==> src/rtl/timer_sequencer.sv <==
// Step-sequence controller for a downstream timer. It holds a table of timer
// configurations and advances through it by counting top_match periods.
module timer_sequencer #(
  parameter int PRESCALER_BITS = 8,
  parameter int TIMER_BITS     = 16,
  parameter int STEPS          = 8,
  parameter int REPEAT_BITS    = 8
) (
  input  logic                        clk,
  input  logic                        rst,
  input  logic                        wr_en,
  input  logic [$clog2(STEPS)-1:0]    wr_addr,
  input  logic [PRESCALER_BITS-1:0]   wr_prescaler,
  input  logic [TIMER_BITS-1:0]       wr_top,
  input  logic [TIMER_BITS-1:0]       wr_cmp,
  input  logic [REPEAT_BITS-1:0]      wr_repeat,
  input  logic [$clog2(STEPS):0]      num_steps,
  input  logic                        loop,
  input  logic                        start,
  input  logic                        stop,
  input  logic                        tmr_top_match,
  output logic [PRESCALER_BITS-1:0]   tmr_prescaler_cnt,
  output logic [TIMER_BITS-1:0]       tmr_top_cnt,
  output logic [TIMER_BITS-1:0]       tmr_cmp_cnt,
  output logic                        tmr_go,
  output logic                        tmr_relatch,
  output logic                        busy,
  output logic [$clog2(STEPS)-1:0]    step_idx,
  output logic                        step_done,
  output logic                        seq_done
);

  localparam int IDX_BITS = $clog2(STEPS);
  localparam int NUM_BITS = IDX_BITS + 1;
  localparam logic [NUM_BITS-1:0] STEPS_N = NUM_BITS'(STEPS);

  localparam logic [1:0] IDLE    = 2'd0;
  localparam logic [1:0] RUN     = 2'd1;
  localparam logic [1:0] RELATCH = 2'd2;

  logic [PRESCALER_BITS-1:0] presc_tab_q [STEPS];
  logic [TIMER_BITS-1:0]     top_tab_q   [STEPS];
  logic [TIMER_BITS-1:0]     cmp_tab_q   [STEPS];
  logic [REPEAT_BITS-1:0]    rep_tab_q   [STEPS];

  logic [1:0]                state_q, state_d;
  logic [IDX_BITS-1:0]       idx_q, idx_d;
  logic [REPEAT_BITS-1:0]    rep_q, rep_d;
  logic [NUM_BITS-1:0]       num_q, num_d;
  logic                      loop_q, loop_d;
  logic [PRESCALER_BITS-1:0] presc_q, presc_d;
  logic [TIMER_BITS-1:0]     top_q, top_d;
  logic [TIMER_BITS-1:0]     cmp_q, cmp_d;
  logic                      go_q, go_d;
  logic                      relatch_q, relatch_d;
  logic                      busy_q, busy_d;
  logic                      step_done_q, step_done_d;
  logic                      seq_done_q, seq_done_d;

  logic                      load;
  logic [IDX_BITS-1:0]       load_idx;

  // NOTE: the table is reset explicitly, so it maps to flops rather than a RAM
  // macro; a restart after reset must see all-zero entries.
  always_ff @(posedge clk) begin
    if (rst) begin
      for (int i = 0; i < STEPS; i++) begin
        presc_tab_q[i] <= '0;
        top_tab_q[i]   <= '0;
        cmp_tab_q[i]   <= '0;
        rep_tab_q[i]   <= '0;
      end
    end else if (wr_en) begin
      presc_tab_q[wr_addr] <= wr_prescaler;
      top_tab_q[wr_addr]   <= wr_top;
      cmp_tab_q[wr_addr]   <= wr_cmp;
      rep_tab_q[wr_addr]   <= wr_repeat;
    end
  end

  // NOTE: every signal gets a default before the case so no path leaves one
  // unassigned, which would otherwise infer a latch.
  always_comb begin
    state_d     = state_q;
    idx_d       = idx_q;
    rep_d       = rep_q;
    num_d       = num_q;
    loop_d      = loop_q;
    presc_d     = presc_q;
    top_d       = top_q;
    cmp_d       = cmp_q;
    go_d        = go_q;
    relatch_d   = 1'b0;
    busy_d      = busy_q;
    step_done_d = 1'b0;
    seq_done_d  = 1'b0;
    load        = 1'b0;
    load_idx    = idx_q;

    case (state_q)
      IDLE: begin
        if (start && !stop && (num_steps != '0)) begin
          state_d  = RUN;
          num_d    = (num_steps > STEPS_N) ? STEPS_N : num_steps;
          loop_d   = loop;
          idx_d    = '0;
          rep_d    = '0;
          load     = 1'b1;
          load_idx = '0;
          go_d     = 1'b1;
          busy_d   = 1'b1;
        end
      end
      RUN: begin
        if (stop) begin
          state_d = IDLE;
          go_d    = 1'b0;
          busy_d  = 1'b0;
        end else if (tmr_top_match) begin
          if (rep_q != rep_tab_q[idx_q]) begin
            rep_d = rep_q + REPEAT_BITS'(1);
          end else if (({1'b0, idx_q} < (num_q - NUM_BITS'(1))) || loop_q) begin
            // Advance or wrap; both pulse relatch so table edits take effect.
            idx_d       = ({1'b0, idx_q} < (num_q - NUM_BITS'(1)))
                          ? idx_q + IDX_BITS'(1) : '0;
            load        = 1'b1;
            load_idx    = idx_d;
            rep_d       = '0;
            relatch_d   = 1'b1;
            step_done_d = 1'b1;
            state_d     = RELATCH;
          end else begin
            step_done_d = 1'b1;
            seq_done_d  = 1'b1;
            go_d        = 1'b0;
            busy_d      = 1'b0;
            state_d     = IDLE;
          end
        end
      end
      RELATCH: begin
        if (stop) begin
          state_d = IDLE;
          go_d    = 1'b0;
          busy_d  = 1'b0;
        end else begin
          state_d = RUN;
        end
      end
      default: state_d = IDLE;
    endcase

    if (load) begin
      presc_d = presc_tab_q[load_idx];
      top_d   = top_tab_q[load_idx];
      cmp_d   = cmp_tab_q[load_idx];
    end
  end

  // NOTE: sequential state uses non-blocking assignments so every register
  // samples the pre-edge values regardless of statement order.
  always_ff @(posedge clk) begin
    if (rst) begin
      state_q     <= IDLE;
      idx_q       <= '0;
      rep_q       <= '0;
      num_q       <= '0;
      loop_q      <= 1'b0;
      presc_q     <= '0;
      top_q       <= '0;
      cmp_q       <= '0;
      go_q        <= 1'b0;
      relatch_q   <= 1'b0;
      busy_q      <= 1'b0;
      step_done_q <= 1'b0;
      seq_done_q  <= 1'b0;
    end else begin
      state_q     <= state_d;
      idx_q       <= idx_d;
      rep_q       <= rep_d;
      num_q       <= num_d;
      loop_q      <= loop_d;
      presc_q     <= presc_d;
      top_q       <= top_d;
      cmp_q       <= cmp_d;
      go_q        <= go_d;
      relatch_q   <= relatch_d;
      busy_q      <= busy_d;
      step_done_q <= step_done_d;
      seq_done_q  <= seq_done_d;
    end
  end

  assign tmr_prescaler_cnt = presc_q;
  assign tmr_top_cnt       = top_q;
  assign tmr_cmp_cnt       = cmp_q;
  assign tmr_go            = go_q;
  assign tmr_relatch       = relatch_q;
  assign busy              = busy_q;
  assign step_idx          = idx_q;
  assign step_done         = step_done_q;
  assign seq_done          = seq_done_q;

endmodule

==> config.mk <==
export PLATFORM = asap7
export DESIGN_NAME = timer_sequencer
export DESIGN_NICKNAME = d
export VERILOG_FILES = /design/src/rtl/timer_sequencer.sv
export SDC_FILE = /design/constraint.sdc
export NUM_CORES = 1
export LEC_CHECK = 0
export ABC_AREA = 1
export BUFFER_PORTS_ARGS = -buffer_cell BUFx3_ASAP7_75t_R
export CAP_MARGIN = 20
export CORE_ASPECT_RATIO = 1.5
export CORE_UTILIZATION = 62
export CORNER = TC
export CTS_CLUSTER_DIAMETER = 15
export DETAILED_ROUTE_END_ITERATION = 7
export GPL_TIMING_DRIVEN = 0
export PLACE_DENSITY = 0.87
export SYNTH_ARGS = -nofsm -noshare
export SYNTH_HDL_FRONTEND = slang
export SYNTH_SLANG_ARGS = --single-unit
==> constraint.sdc <==
# times in ps, capacitances in fF
create_clock -name clk -period 630 [get_ports clk]
set_input_delay 63 -clock clk [delete_from_list [all_inputs] [get_ports clk]]
set_output_delay 63 -clock clk [all_outputs]
set_load 3 [all_outputs]
* Word level (Yosys, flattened, before mapping)
Memory sizes are Yosys's and may differ from the RTL's. A register that Yosys moved wholly into a read port is not among the register bits.
Cells that the tools add are included.
** Operators by class
- Bitwise logic cells :: 2
- Shifts and indexed selects :: 0
- Magnitude comparators :: 2
- Add/subtract/negate cells :: 3
- $mul :: 0
- Reduce and logical (&&, ||, !) cells :: 19
- Multiplexer cells :: 54
- Eq/ne operators :: 11
- Div/mod/pow operators :: 0
** Operators with widths (count)
- 2-to-1 mux 8 bit :: 7
- 2-to-1 mux 3 bit :: 11
- 2-to-1 mux 16 bit :: 2
- OR reduction 16 bit :: 2
- 2-to-1 mux 1 bit :: 23
- case mux 8 bit (2 select lines) :: 1
- OR reduction 8 bit :: 2
- inequality test 3 bit, second input constant :: 4
- 2-to-1 mux 2 bit :: 5
- adder 8 x 1 -> 8 bit, second input constant :: 1
- inequality test 2 bit, second input constant :: 4
- inequality test 8 bit :: 1
- case mux 2 bit (3 select lines) :: 1
- case mux 3 bit (2 select lines) :: 1
- AND reduction 6 bit :: 1
- AND reduction 5 bit :: 1
- OR reduction 5 bit :: 1
- greater-than comparator 4 bit, second input constant :: 1
- < comparator 3 x 4 -> 1 bit :: 1
- 2-to-1 mux 4 bit :: 1
- nonzero test 4 bit :: 1
- OR reduction 4 bit :: 1
- subtractor 4 x 1 -> 4 bit, second input constant :: 1
- adder 3 x 1 -> 3 bit, second input constant :: 1
- other kinds (14) :: 16
** Word-level totals
- Register bits :: 22
- RAM bits :: 384
- Bits in read-only memories :: 0
- Word-level logic and storage cells :: 104
- Latch bits :: 0
- Bits of input ports :: 62
- Memories kept :: 4
- Output and inout port bits :: 48
** Memory list
- cmp_tab_q :: words 8, bits a word 16, rd ports 1, clocked after memory_dff 1, wr ports 8, RTL line 43 : logic [TIMER_BITS-1:0] cmp_tab_q [STEPS];
- top_tab_q :: words 8, bits a word 16, rd ports 1, clocked after memory_dff 1, wr ports 8, RTL line 42 : logic [TIMER_BITS-1:0] top_tab_q [STEPS];
- presc_tab_q :: words 8, bits a word 8, rd ports 1, clocked after memory_dff 1, wr ports 8, RTL line 41 : logic [PRESCALER_BITS-1:0] presc_tab_q [STEPS];
- rep_tab_q :: words 8, bits a word 8, rd ports 1, clocked after memory_dff 1, wr ports 8, RTL line 44 : logic [REPEAT_BITS-1:0] rep_tab_q [STEPS];

* Depth between registers and ports, before layout
Gate-level depths: netlist of run 1.
- Depth after elaboration :: 9
- Gate-level depth with buffers :: 21
- Gate-level depth less buffers :: 18

* Worst setup path before layout of run 1
No wires, ideal clock.
- Path kind :: reg-to-reg
- Start point :: register idx_q[0], in the netlist step_idx[0]
- End point :: register presc_q[7], in the netlist tmr_prescaler_cnt[7], read port of presc_tab_q
- Setup slack :: 177.3 ps
- Cell stages (with the launch flop) :: 22
- Data required time :: 609.3 ps
- Arrival :: 432.0 ps
- Cells stage by stage :: DFFHQNx1 -> BUFx6f -> INVx3 -> BUFx6f -> NAND2x1 -> NAND3x1 -> INVx1 -> NOR2x1 -> OAI21x1 -> NAND2x1 -> NAND2x1 -> NOR2x2 -> AND2x2 -> NAND3x1 -> AOI21x1 -> BUFx3 -> BUFx6f -> BUFx2 -> NAND2x1 -> AO21x1 -> AOI21x1 -> AOI21x1
** Between the ends
- Word-level cells in the longest chain between the ends :: 7
- Elaborated cells on any way between the ends :: 15
- Classes of those cells :: 1 x add/sub; 1 x order compare; 12 x mux; 1 x reduce/logical
** RTL lines
- start: declaration :: RTL line 47 : logic [IDX_BITS-1:0] idx_q, idx_d;
- start signal: assignment :: RTL line 179 : idx_q <= idx_d;
- < comparator 3 x 4 -> 1 bit / adder 3 x 1 -> 3 bit (equally long branches) :: RTL line 122, 124, 125
- 2-to-1 mux 3 bit / logical OR 1 bit (equally long branches) :: RTL line 125, 122
- 2-to-1 mux 3 bit / 2-to-1 mux 1 bit (equally long branches)
- 2-to-1 mux 3 bit / 2-to-1 mux 1 bit (equally long branches) :: RTL line 120 : if (rep_q != rep_tab_q[idx_q]) begin
- 2-to-1 mux 3 bit / 2-to-1 mux 1 bit (equally long branches) :: RTL line 119 : end else if (tmr_top_match) begin
- 2-to-1 mux 3 bit / 2-to-1 mux 1 bit (equally long branches) :: RTL line 115 : if (stop) begin
- case mux 3 bit (2 select lines) / case mux 1 bit (2 select lines) (equally long branches)
- end: declaration :: RTL line 51 : logic [PRESCALER_BITS-1:0] presc_q, presc_d;
Several ways; a longest one is shown, not always the timed one.
A chain may end at the register's enable or synchronous reset.

* Worst setup path after layout of run 1
- Start point :: register idx_q[1], in the netlist step_idx[1]
- End point :: register top_q[8], in the netlist tmr_top_cnt[8], read port of top_tab_q
** Between the ends
- Word-level cells in the longest chain between the ends :: 7
- Elaborated cells on any way between the ends :: 15
- Classes of those cells :: 1 x add/sub; 1 x order compare; 12 x mux; 1 x reduce/logical
** RTL lines
- < comparator 3 x 4 -> 1 bit / adder 3 x 1 -> 3 bit (equally long branches) :: RTL line 122, 124, 125
- 2-to-1 mux 3 bit / logical OR 1 bit (equally long branches) :: RTL line 125, 122
- 2-to-1 mux 3 bit / 2-to-1 mux 1 bit (equally long branches)
- 2-to-1 mux 3 bit / 2-to-1 mux 1 bit (equally long branches) :: RTL line 120
- 2-to-1 mux 3 bit / 2-to-1 mux 1 bit (equally long branches) :: RTL line 119
- 2-to-1 mux 3 bit / 2-to-1 mux 1 bit (equally long branches) :: RTL line 115
- case mux 3 bit (2 select lines) / case mux 1 bit (2 select lines) (equally long branches)
- end: declaration :: RTL line 52 : logic [TIMER_BITS-1:0] top_q, top_d;
Several ways; a longest one is shown, not always the timed one.

==> flow_summary.json, run 1 <==
{
  "synthDominantCellAreaShare_pct": 41.73,
  "synthDominantAreaCellType": "DFFHQNx1_ASAP7_75t_R",
  "avgSynthCellArea_um2": 0.1233,
  "timing_max_transition_violations_final": 0,
  "die_h_um": 29.46,
  "synth.lib_cells_used.distinct": 29,
  "first_pass_grt_wire_length_mm": 11.66,
  "mappedNetlistNets": 2589,
  "post_synth_instance_area_um2": 311.6,
  "die-area_um2": 598.1,
  "final.setup.tns_ps": 0,
  "clock_path_buffers": 3,
  "worst_setup_hold_path_clk_slew_ps": 21,
  "powerDensity_nw_per_um2": 4917,
  "viasPerCell": 8.194,
  "place.detailed.instances": 2837,
  "finalClockSkew_ps": 9.353,
  "cts_sinks": 446,
  "endpoint_kind": "register",
  "average_routed_wire_per_standard_cell_um": 2.699,
  "cp_data_arrival_time_ps": 627,
  "design.final.nets": 2772,
  "timing.hold.worst_path_depth": 3,
  "vias": 23990,
  "kind_of_start_point_of_the_critical_path": "register",
  "synth.top_cells.by_area": "DFFHQNx1_ASAP7_75t_R (42%), AO32x1_ASAP7_75t_R (14%), NAND2x1_ASAP7_75t_R (9.6%)",
  "period_minus_slack_ps": 551.0,
  "post_synth_inst_count": 2527,
  "finalSetupViolCount": 0,
  "design.portCount": 110,
  "grt_max_degree": 29,
  "drt-total-wl_mm": 7.903,
  "clk_root_buffer_cell": "BUFx8_ASAP7_75t_R",
  "grt_usage_pct": 15.58,
  "first_global_vias": 22090,
  "timing.critical_path.cells": "BUFx6f > NOR2x2 > BUFx3 > AOI21x1 > NAND2x1 > NOR2x1 > OAI21x1 > NAND2x1 > NAND2x1 > NOR2x1 > NAND3x2 > OAI21x1 > OAI21x1 > BUFx3 > BUFx2 > NAND2x1 > AOI21x1 > OAI21x1 > AOI21x1",
  "layout.filler_cells": 2378,
  "crit_buf_inv": 4,
  "ys_seq_area_share_pct": 41.73,
  "drive_above_1_share_pct": 18.45,
  "p_leak_nw": 311.1,
  "grt_overflow": 0,
  "gpl.final_weighted_congestion": 0.6452,
  "r2r_start": "step_idx[1]",
  "num_antenna_cells": 0,
  "run_status": "finished, final reports clean",
  "finalCritPeriodShare_pct": 87.46,
  "worst_hold_path.endpoint": "cmp_tab_q[7][8]",
  "tritoncts.num_buffers": 22,
  "critical_path_class": "register to register",
  "crit_path_max_incr_delay_ps": 53,
  "initial_core_util_pct": 62.61,
  "tritoncts": "done",
  "worstPathRequired_ps": 706,
  "post-route-drc-count": 0,
  "hold_viol_final": 0,
  "portBuffers": 108,
  "vdd.ir_drop.worst_v": 0.002662,
  "initialDrtViolationCount": 639,
  "grt_setup_unrepaired": "no",
  "drt_first_pass_iters": 4,
  "cp_max_fo": 10,
  "place.detailed.hpwl_mm": 5.915,
  "multi_input_gate_area_um2": 143.2,
  "regToRegEndpoint": "tmr_top_cnt[8]",
  "storage_cell_area_um2": 130.1,
  "dieWidth_um": 20.31,
  "postSynthRegisterBits": 446,
  "r2r.worst_path.cells": 19,
  "instances_no_fill": 2928,
  "worst-r2r-setup-slack_ps": 79,
  "worst_hold_startpoint": "wr_cmp[8]",
  "cap_violations": 0,
  "fin_hold_ws_ps": 12.05,
  "min-delay-path-class": "input port to register",
  "clk_latency_ps": 96,
  "timing.slew.headroom_pct": 69.25,
  "cp_max_delay_cell": "DFFHQNx1_ASAP7_75t_R",
  "timing.fmax_mhz": 1815,
  "tightest_slew_ps": 98.39,
  "htree_num_levels": 1,
  "post_cts.repair.setup_buffers": 0,
  "core-area_um2": 497.7,
  "critPathTopFamily": "buffers and inverters",
  "antenna_left": 0,
  "cts-resized-gates": 0,
  "row_count": 101,
  "yosys_warnings": 1,
  "area.growth.synth_to_final_pct": 9.039
}
==> flip-flops by register name (all words and copies together), names as in the netlist, 4 cells and up <==
| signal | count |
|---|---|
| cmp_tab_q | 128 |
| num_q | 4 |
| tmr_prescaler_cnt | 8 |
| tmr_cmp_cnt | 16 |
| rep_q | 8 |
| tmr_top_cnt | 16 |
| top_tab_q | 128 |
| rep_tab_q | 64 |
| presc_tab_q | 64 |
==> through the flow <==
| step | utilization, % | worst slack, ps | total power, mW | instance area, um^2 |
|---|---|---|---|---|
| 2_1_floorplan | - | 177.3 | 1.058 | 311.6 |
| 3_3_place_gp | 65.70 | 89.70 | 1.115 | 327.0 |
| 3_5_place_dp | 65.70 | 86.17 | 1.119 | 327.0 |
| 4_1_cts | 68.27 | 83.24 | 1.664 | 339.8 |
| 5_1_grt | 68.27 | 53.59 | 1.692 | 339.8 |
| 6_report | 68.27 | 79.00 | 1.671 | 339.8 |
==> how the worst max path moves through the flow <==
stage | startpoint | endpoint | cells after the start
after CTS | step_idx[0] | tmr_cmp_cnt[14] | 20
after floorplan | step_idx[0] | tmr_prescaler_cnt[7] | 21
after detailed placement | step_idx[0] | tmr_prescaler_cnt[3] | 20
after global placement | step_idx[0] | tmr_cmp_cnt[12] | 20
after global routing | step_idx[1] | tmr_top_cnt[8] | 19
final | step_idx[1] | tmr_top_cnt[8] | 19
==> layout by cell type, fill, tap and decap left out, types with 43 or more instances in the layout <==
cell type,synthesis,layout
AO32x1_ASAP7_75t_R,384,384
OA21x2_ASAP7_75t_R,43,43
NOR2x1_ASAP7_75t_R,151,151
NAND2x1_ASAP7_75t_R,343,343
INVx1_ASAP7_75t_R,479,479
AOI21x1_ASAP7_75t_R,207,207
DFFHQNx1_ASAP7_75t_R,446,446
BUFx3_ASAP7_75t_R,13,121
BUFx2_ASAP7_75t_R,194,246
OAI21x1_ASAP7_75t_R,93,93
AO21x1_ASAP7_75t_R,90,90
==> synth_stat cells, drive strengths merged <==
cell type / count
INV: 482
DFFHQN: 446
AO32: 384
NAND2: 343
BUF: 221
AOI21: 207
NOR2: 155
OAI21: 93
AO21: 90
OA21: 43
AND2: 19
AND3: 12
NAND3: 12
OA211: 9
XOR2: 4
NOR3: 2
OR4: 2
AND4: 1
AOI211: 1
OR5: 1
==> logic make-up (layout without fill, tap and decap cells) <==
family	count (synthesis)	in the layout	share of synthesized area [%]
compound gates	827	827	29.93
flops	446	446	41.73
simple gates	547	547	15.82
buf+inv	703	902	12.31
xor+xnor	4	4	0.2058
==> cell type report <==
| class | count | area share (%) |
|---|---|---|
| Multi-Input combinational cell | 1378 | 42.15 |
| Sequential cell | 446 | 38.27 |
| Inverter | 482 | 6.230 |
| Buffer | 221 | 5.063 |
| Timing Repair Buffer | 159 | 3.874 |
| Clock buffer | 34 | 2.510 |
| Tap cell | 202 | 1.733 |
| Clock inverter | 6 | 0.1716 |
==> metal layers <==
| layer | wire [um] | vias up | GRT usage, % |
|---|---|---|---|
| M4 | 977 | 287 | 2.794 |
| M1 | - | 8897 | - |
| M3 | 4374 | 1962 | 37.53 |
| M2 | 2167 | 12830 | 29.79 |
| M6 | 14 | 2 | 0 |
| M5 | 362 | 16 | 4.579 |
| M7 | 6 | - | 0.1121 |
==> where the power goes <==
| group | internal, mW | leakage, nW | switching (mW) |
|---|---|---|---|
| Sequential | 0.872 | 98.3 | 0.0151 |
| Combinational | 0.0775 | 199 | 0.132 |
| Clock | 0.285 | 13.8 | 0.289 |
==> tightest hold or removal path, stage by stage <==
cell and delay (ps):
BUFx2_ASAP7_75t_R 15, BUFx3_ASAP7_75t_R 21, AO32x1_ASAP7_75t_R 24
==> timing repair <==
item	4_1_cts	5_1_grt
endpoints found under the setup margin	0	0
endpoints found under the hold margin	357	0
hold buffers	51	0
No activity file was read; power rests on OpenSTA's default activity.
==> run 2: changes to the inputs <==
--- a/config.mk
+++ b/config.mk
@@ -14,7 +14,7 @@
 export CTS_CLUSTER_DIAMETER = 15
 export DETAILED_ROUTE_END_ITERATION = 7
 export GPL_TIMING_DRIVEN = 0
-export PLACE_DENSITY = 0.87
+export PLACE_DENSITY_LB_ADDON = 0.1
 export SYNTH_ARGS = -nofsm -noshare
 export SYNTH_HDL_FRONTEND = slang
 export SYNTH_SLANG_ARGS = --single-unit
==> constraint.sdc (replaced) <==
# times in ps, capacitances in fF
create_clock -name clk -period 617 [get_ports clk]
set_input_delay 61.7 -clock clk [delete_from_list [all_inputs] [get_ports clk]]
set_output_delay 61.7 -clock clk [all_outputs]
set_load 3 [all_outputs]
==> flow_summary.json, run 2 (synthesis results as in run 1) <==
{
  "cp_max_delay_cell": "DFFHQNx1_ASAP7_75t_R",
  "post-route-drc-count": 0,
  "final.setup.tns_ps": 0,
  "min-delay-path-class": "input port to register",
  "run_status": "finished, final reports clean",
  "row_count": 101,
  "design.portCount": 110,
  "place.detailed.hpwl_mm": 6.100,
  "instances_no_fill": 2929,
  "grt_setup_unrepaired": "no",
  "viasPerCell": 8.098,
  "dieWidth_um": 20.31,
  "initial_core_util_pct": 62.61,
  "worst_hold_startpoint": "wr_prescaler[7]",
  "endpoint_kind": "register",
  "die_h_um": 29.46,
  "core-area_um2": 497.7,
  "gpl.final_weighted_congestion": 0.6339,
  "grt_max_degree": 26,
  "tritoncts": "done",
  "p_leak_nw": 311.7,
  "cp_max_fo": 10,
  "design.final.nets": 2773,
  "tightest_slew_ps": 105.7,
  "initialDrtViolationCount": 615,
  "timing.slew.headroom_pct": 66.98,
  "powerDensity_nw_per_um2": 5078,
  "vias": 23720,
  "cp_data_arrival_time_ps": 642,
  "vdd.ir_drop.worst_v": 0.002847,
  "num_antenna_cells": 0,
  "cts_sinks": 446,
  "post_cts.repair.setup_buffers": 0,
  "critPathLaunch": "step_idx[1]",
  "clk_root_buffer_cell": "BUFx8_ASAP7_75t_R",
  "hold_viol_final": 0,
  "worstSetupPathDepth": 19,
  "portBuffers": 108,
  "htree_num_levels": 1,
  "critPathTopFamily": "buffers and inverters",
  "fin_hold_ws_ps": 6.609,
  "tritoncts.num_buffers": 23,
  "first_pass_grt_wire_length_mm": 11.95,
  "period_minus_slack_ps": 565.0,
  "grt_usage_pct": 16.21,
  "clock_path_buffers": 3,
  "timing.critical_path.cells": "BUFx6f > NOR2x2 > BUFx3 > AOI21x1 > NAND2x1 > NOR2x1 > OAI21x1 > NAND2x1 > NAND2x1 > NOR2x1 > NAND3x2 > OAI21x1 > OAI21x1 > BUFx3 > BUFx2 > NAND2x1 > AOI21x1 > OAI21x1 > AOI21x1",
  "finalClockSkew_ps": 14.29,
  "kind_of_start_point_of_the_critical_path": "register",
  "average_routed_wire_per_standard_cell_um": 2.799,
  "fin_total_pwr_mw": 1.729,
  "final_core_util_pct": 68.40,
  "finalSetupViolCount": 0,
  "r2r_start": "step_idx[1]",
  "die-area_um2": 598.1,
  "grt_overflow": 0,
  "layout.filler_cells": 2697,
  "drt_first_pass_iters": 4,
  "finalCritPeriodShare_pct": 91.58,
  "first_global_vias": 21350,
  "area.growth.synth_to_final_pct": 9.235,
  "worstPathRequired_ps": 694,
  "place.detailed.instances": 2837,
  "r2r.worst_path.cells": 19,
  "timing_max_transition_violations_final": 0,
  "drive_above_1_share_pct": 18.48,
  "clk_latency_ps": 101,
  "antenna_left": 0,
  "largestRegisters": "cmp_tab_q (128), top_tab_q (128)",
  "timing.fmax_mhz": 1770,
  "crit_buf_inv": 4,
  "critical_path_class": "register to register",
  "final_cell_mix": "INVx1_ASAP7_75t_R (479), DFFHQNx1_ASAP7_75t_R (446), AO32x1_ASAP7_75t_R (384)",
  "timing.hold.worst_path_depth": 3,
  "crit_path_max_incr_delay_ps": 54,
  "worst_setup_hold_path_clk_slew_ps": 28,
  "cts-resized-gates": 0,
  "drt-total-wl_mm": 8.198,
  "cap_violations": 0,
  "most_common_library_cell_in_the_layout_ignoring_fill_and_taps": "INVx1_ASAP7_75t_R"
}
-- run 2: changes by cell type in the layout (fill, tap and decap cells not counted), sizes merged --
cell	previous run	this run
CKINVDC	0	1
INV	488	486
BUF	414	416
-- run 2: repair_timing --
action                     4_1_cts  5_1_grt
setup endpoints to repair        0        0
hold endpoints to repair       387        0
hold buffers                    51        0
-- run 2: where the power goes --
part | internal, mW | switching (mW) | leakage, nW
sequential | 0.890 | 0.0154 | 98.3
combinational | 0.0792 | 0.136 | 199
clock | 0.306 | 0.302 | 14.4
-- run 2: worst paths after layout --
| kind | endpoint | slack (ps) |
|---|---|---|
| worst max register to register | tmr_top_cnt[8] | 52 |
| worst max-delay path | tmr_top_cnt[8] | 52 |
| worst min register to register | rep_tab_q[0][1] | 64 |
| worst min-delay path | presc_tab_q[7][7] | 7 |
-- run 2: layout make-up --
| cell class | instances | area [um^2] | area share, % |
|---|---|---|---|
| timing repair buffer | 159 | 13.17 | 3.867 |
| clock inverter | 5 | 0.7727 | 0.2270 |
| tap | 202 | 5.890 | 1.730 |
| inverter | 482 | 21.17 | 6.219 |
| sequential | 446 | 130.1 | 38.20 |
| buffer | 221 | 17.20 | 5.054 |
| multi-input combinational | 1378 | 143.2 | 42.07 |
| clock buffer | 36 | 8.952 | 2.630 |
-- run 2: routing by layer --
metal,GRT usage (%),wire length (um)
M7,0,0
M6,0,0
M4,2.997,880
M2,31.93,2472
M5,4.329,329
M3,38.58,4515
-- run 2: tightest hold or removal path, delay by kind of cell --
family / cells / cell delay (ps)
buffers and inverters: 2 / 38
AOI/OAI and AO/OA: 1 / 24
-- run 2: stage by stage --
| stage | worst slack [ps] | area (um^2) |
|---|---|---|
| 2_1_floorplan | 164.3 | 311.6 |
| 3_3_place_gp | 63.17 | 327.0 |
| 3_5_place_dp | 61.53 | 327.0 |
| 4_1_cts | 56.15 | 340.4 |
| 5_1_grt | 31.56 | 340.4 |
| 6_report | 51.95 | 340.4 |
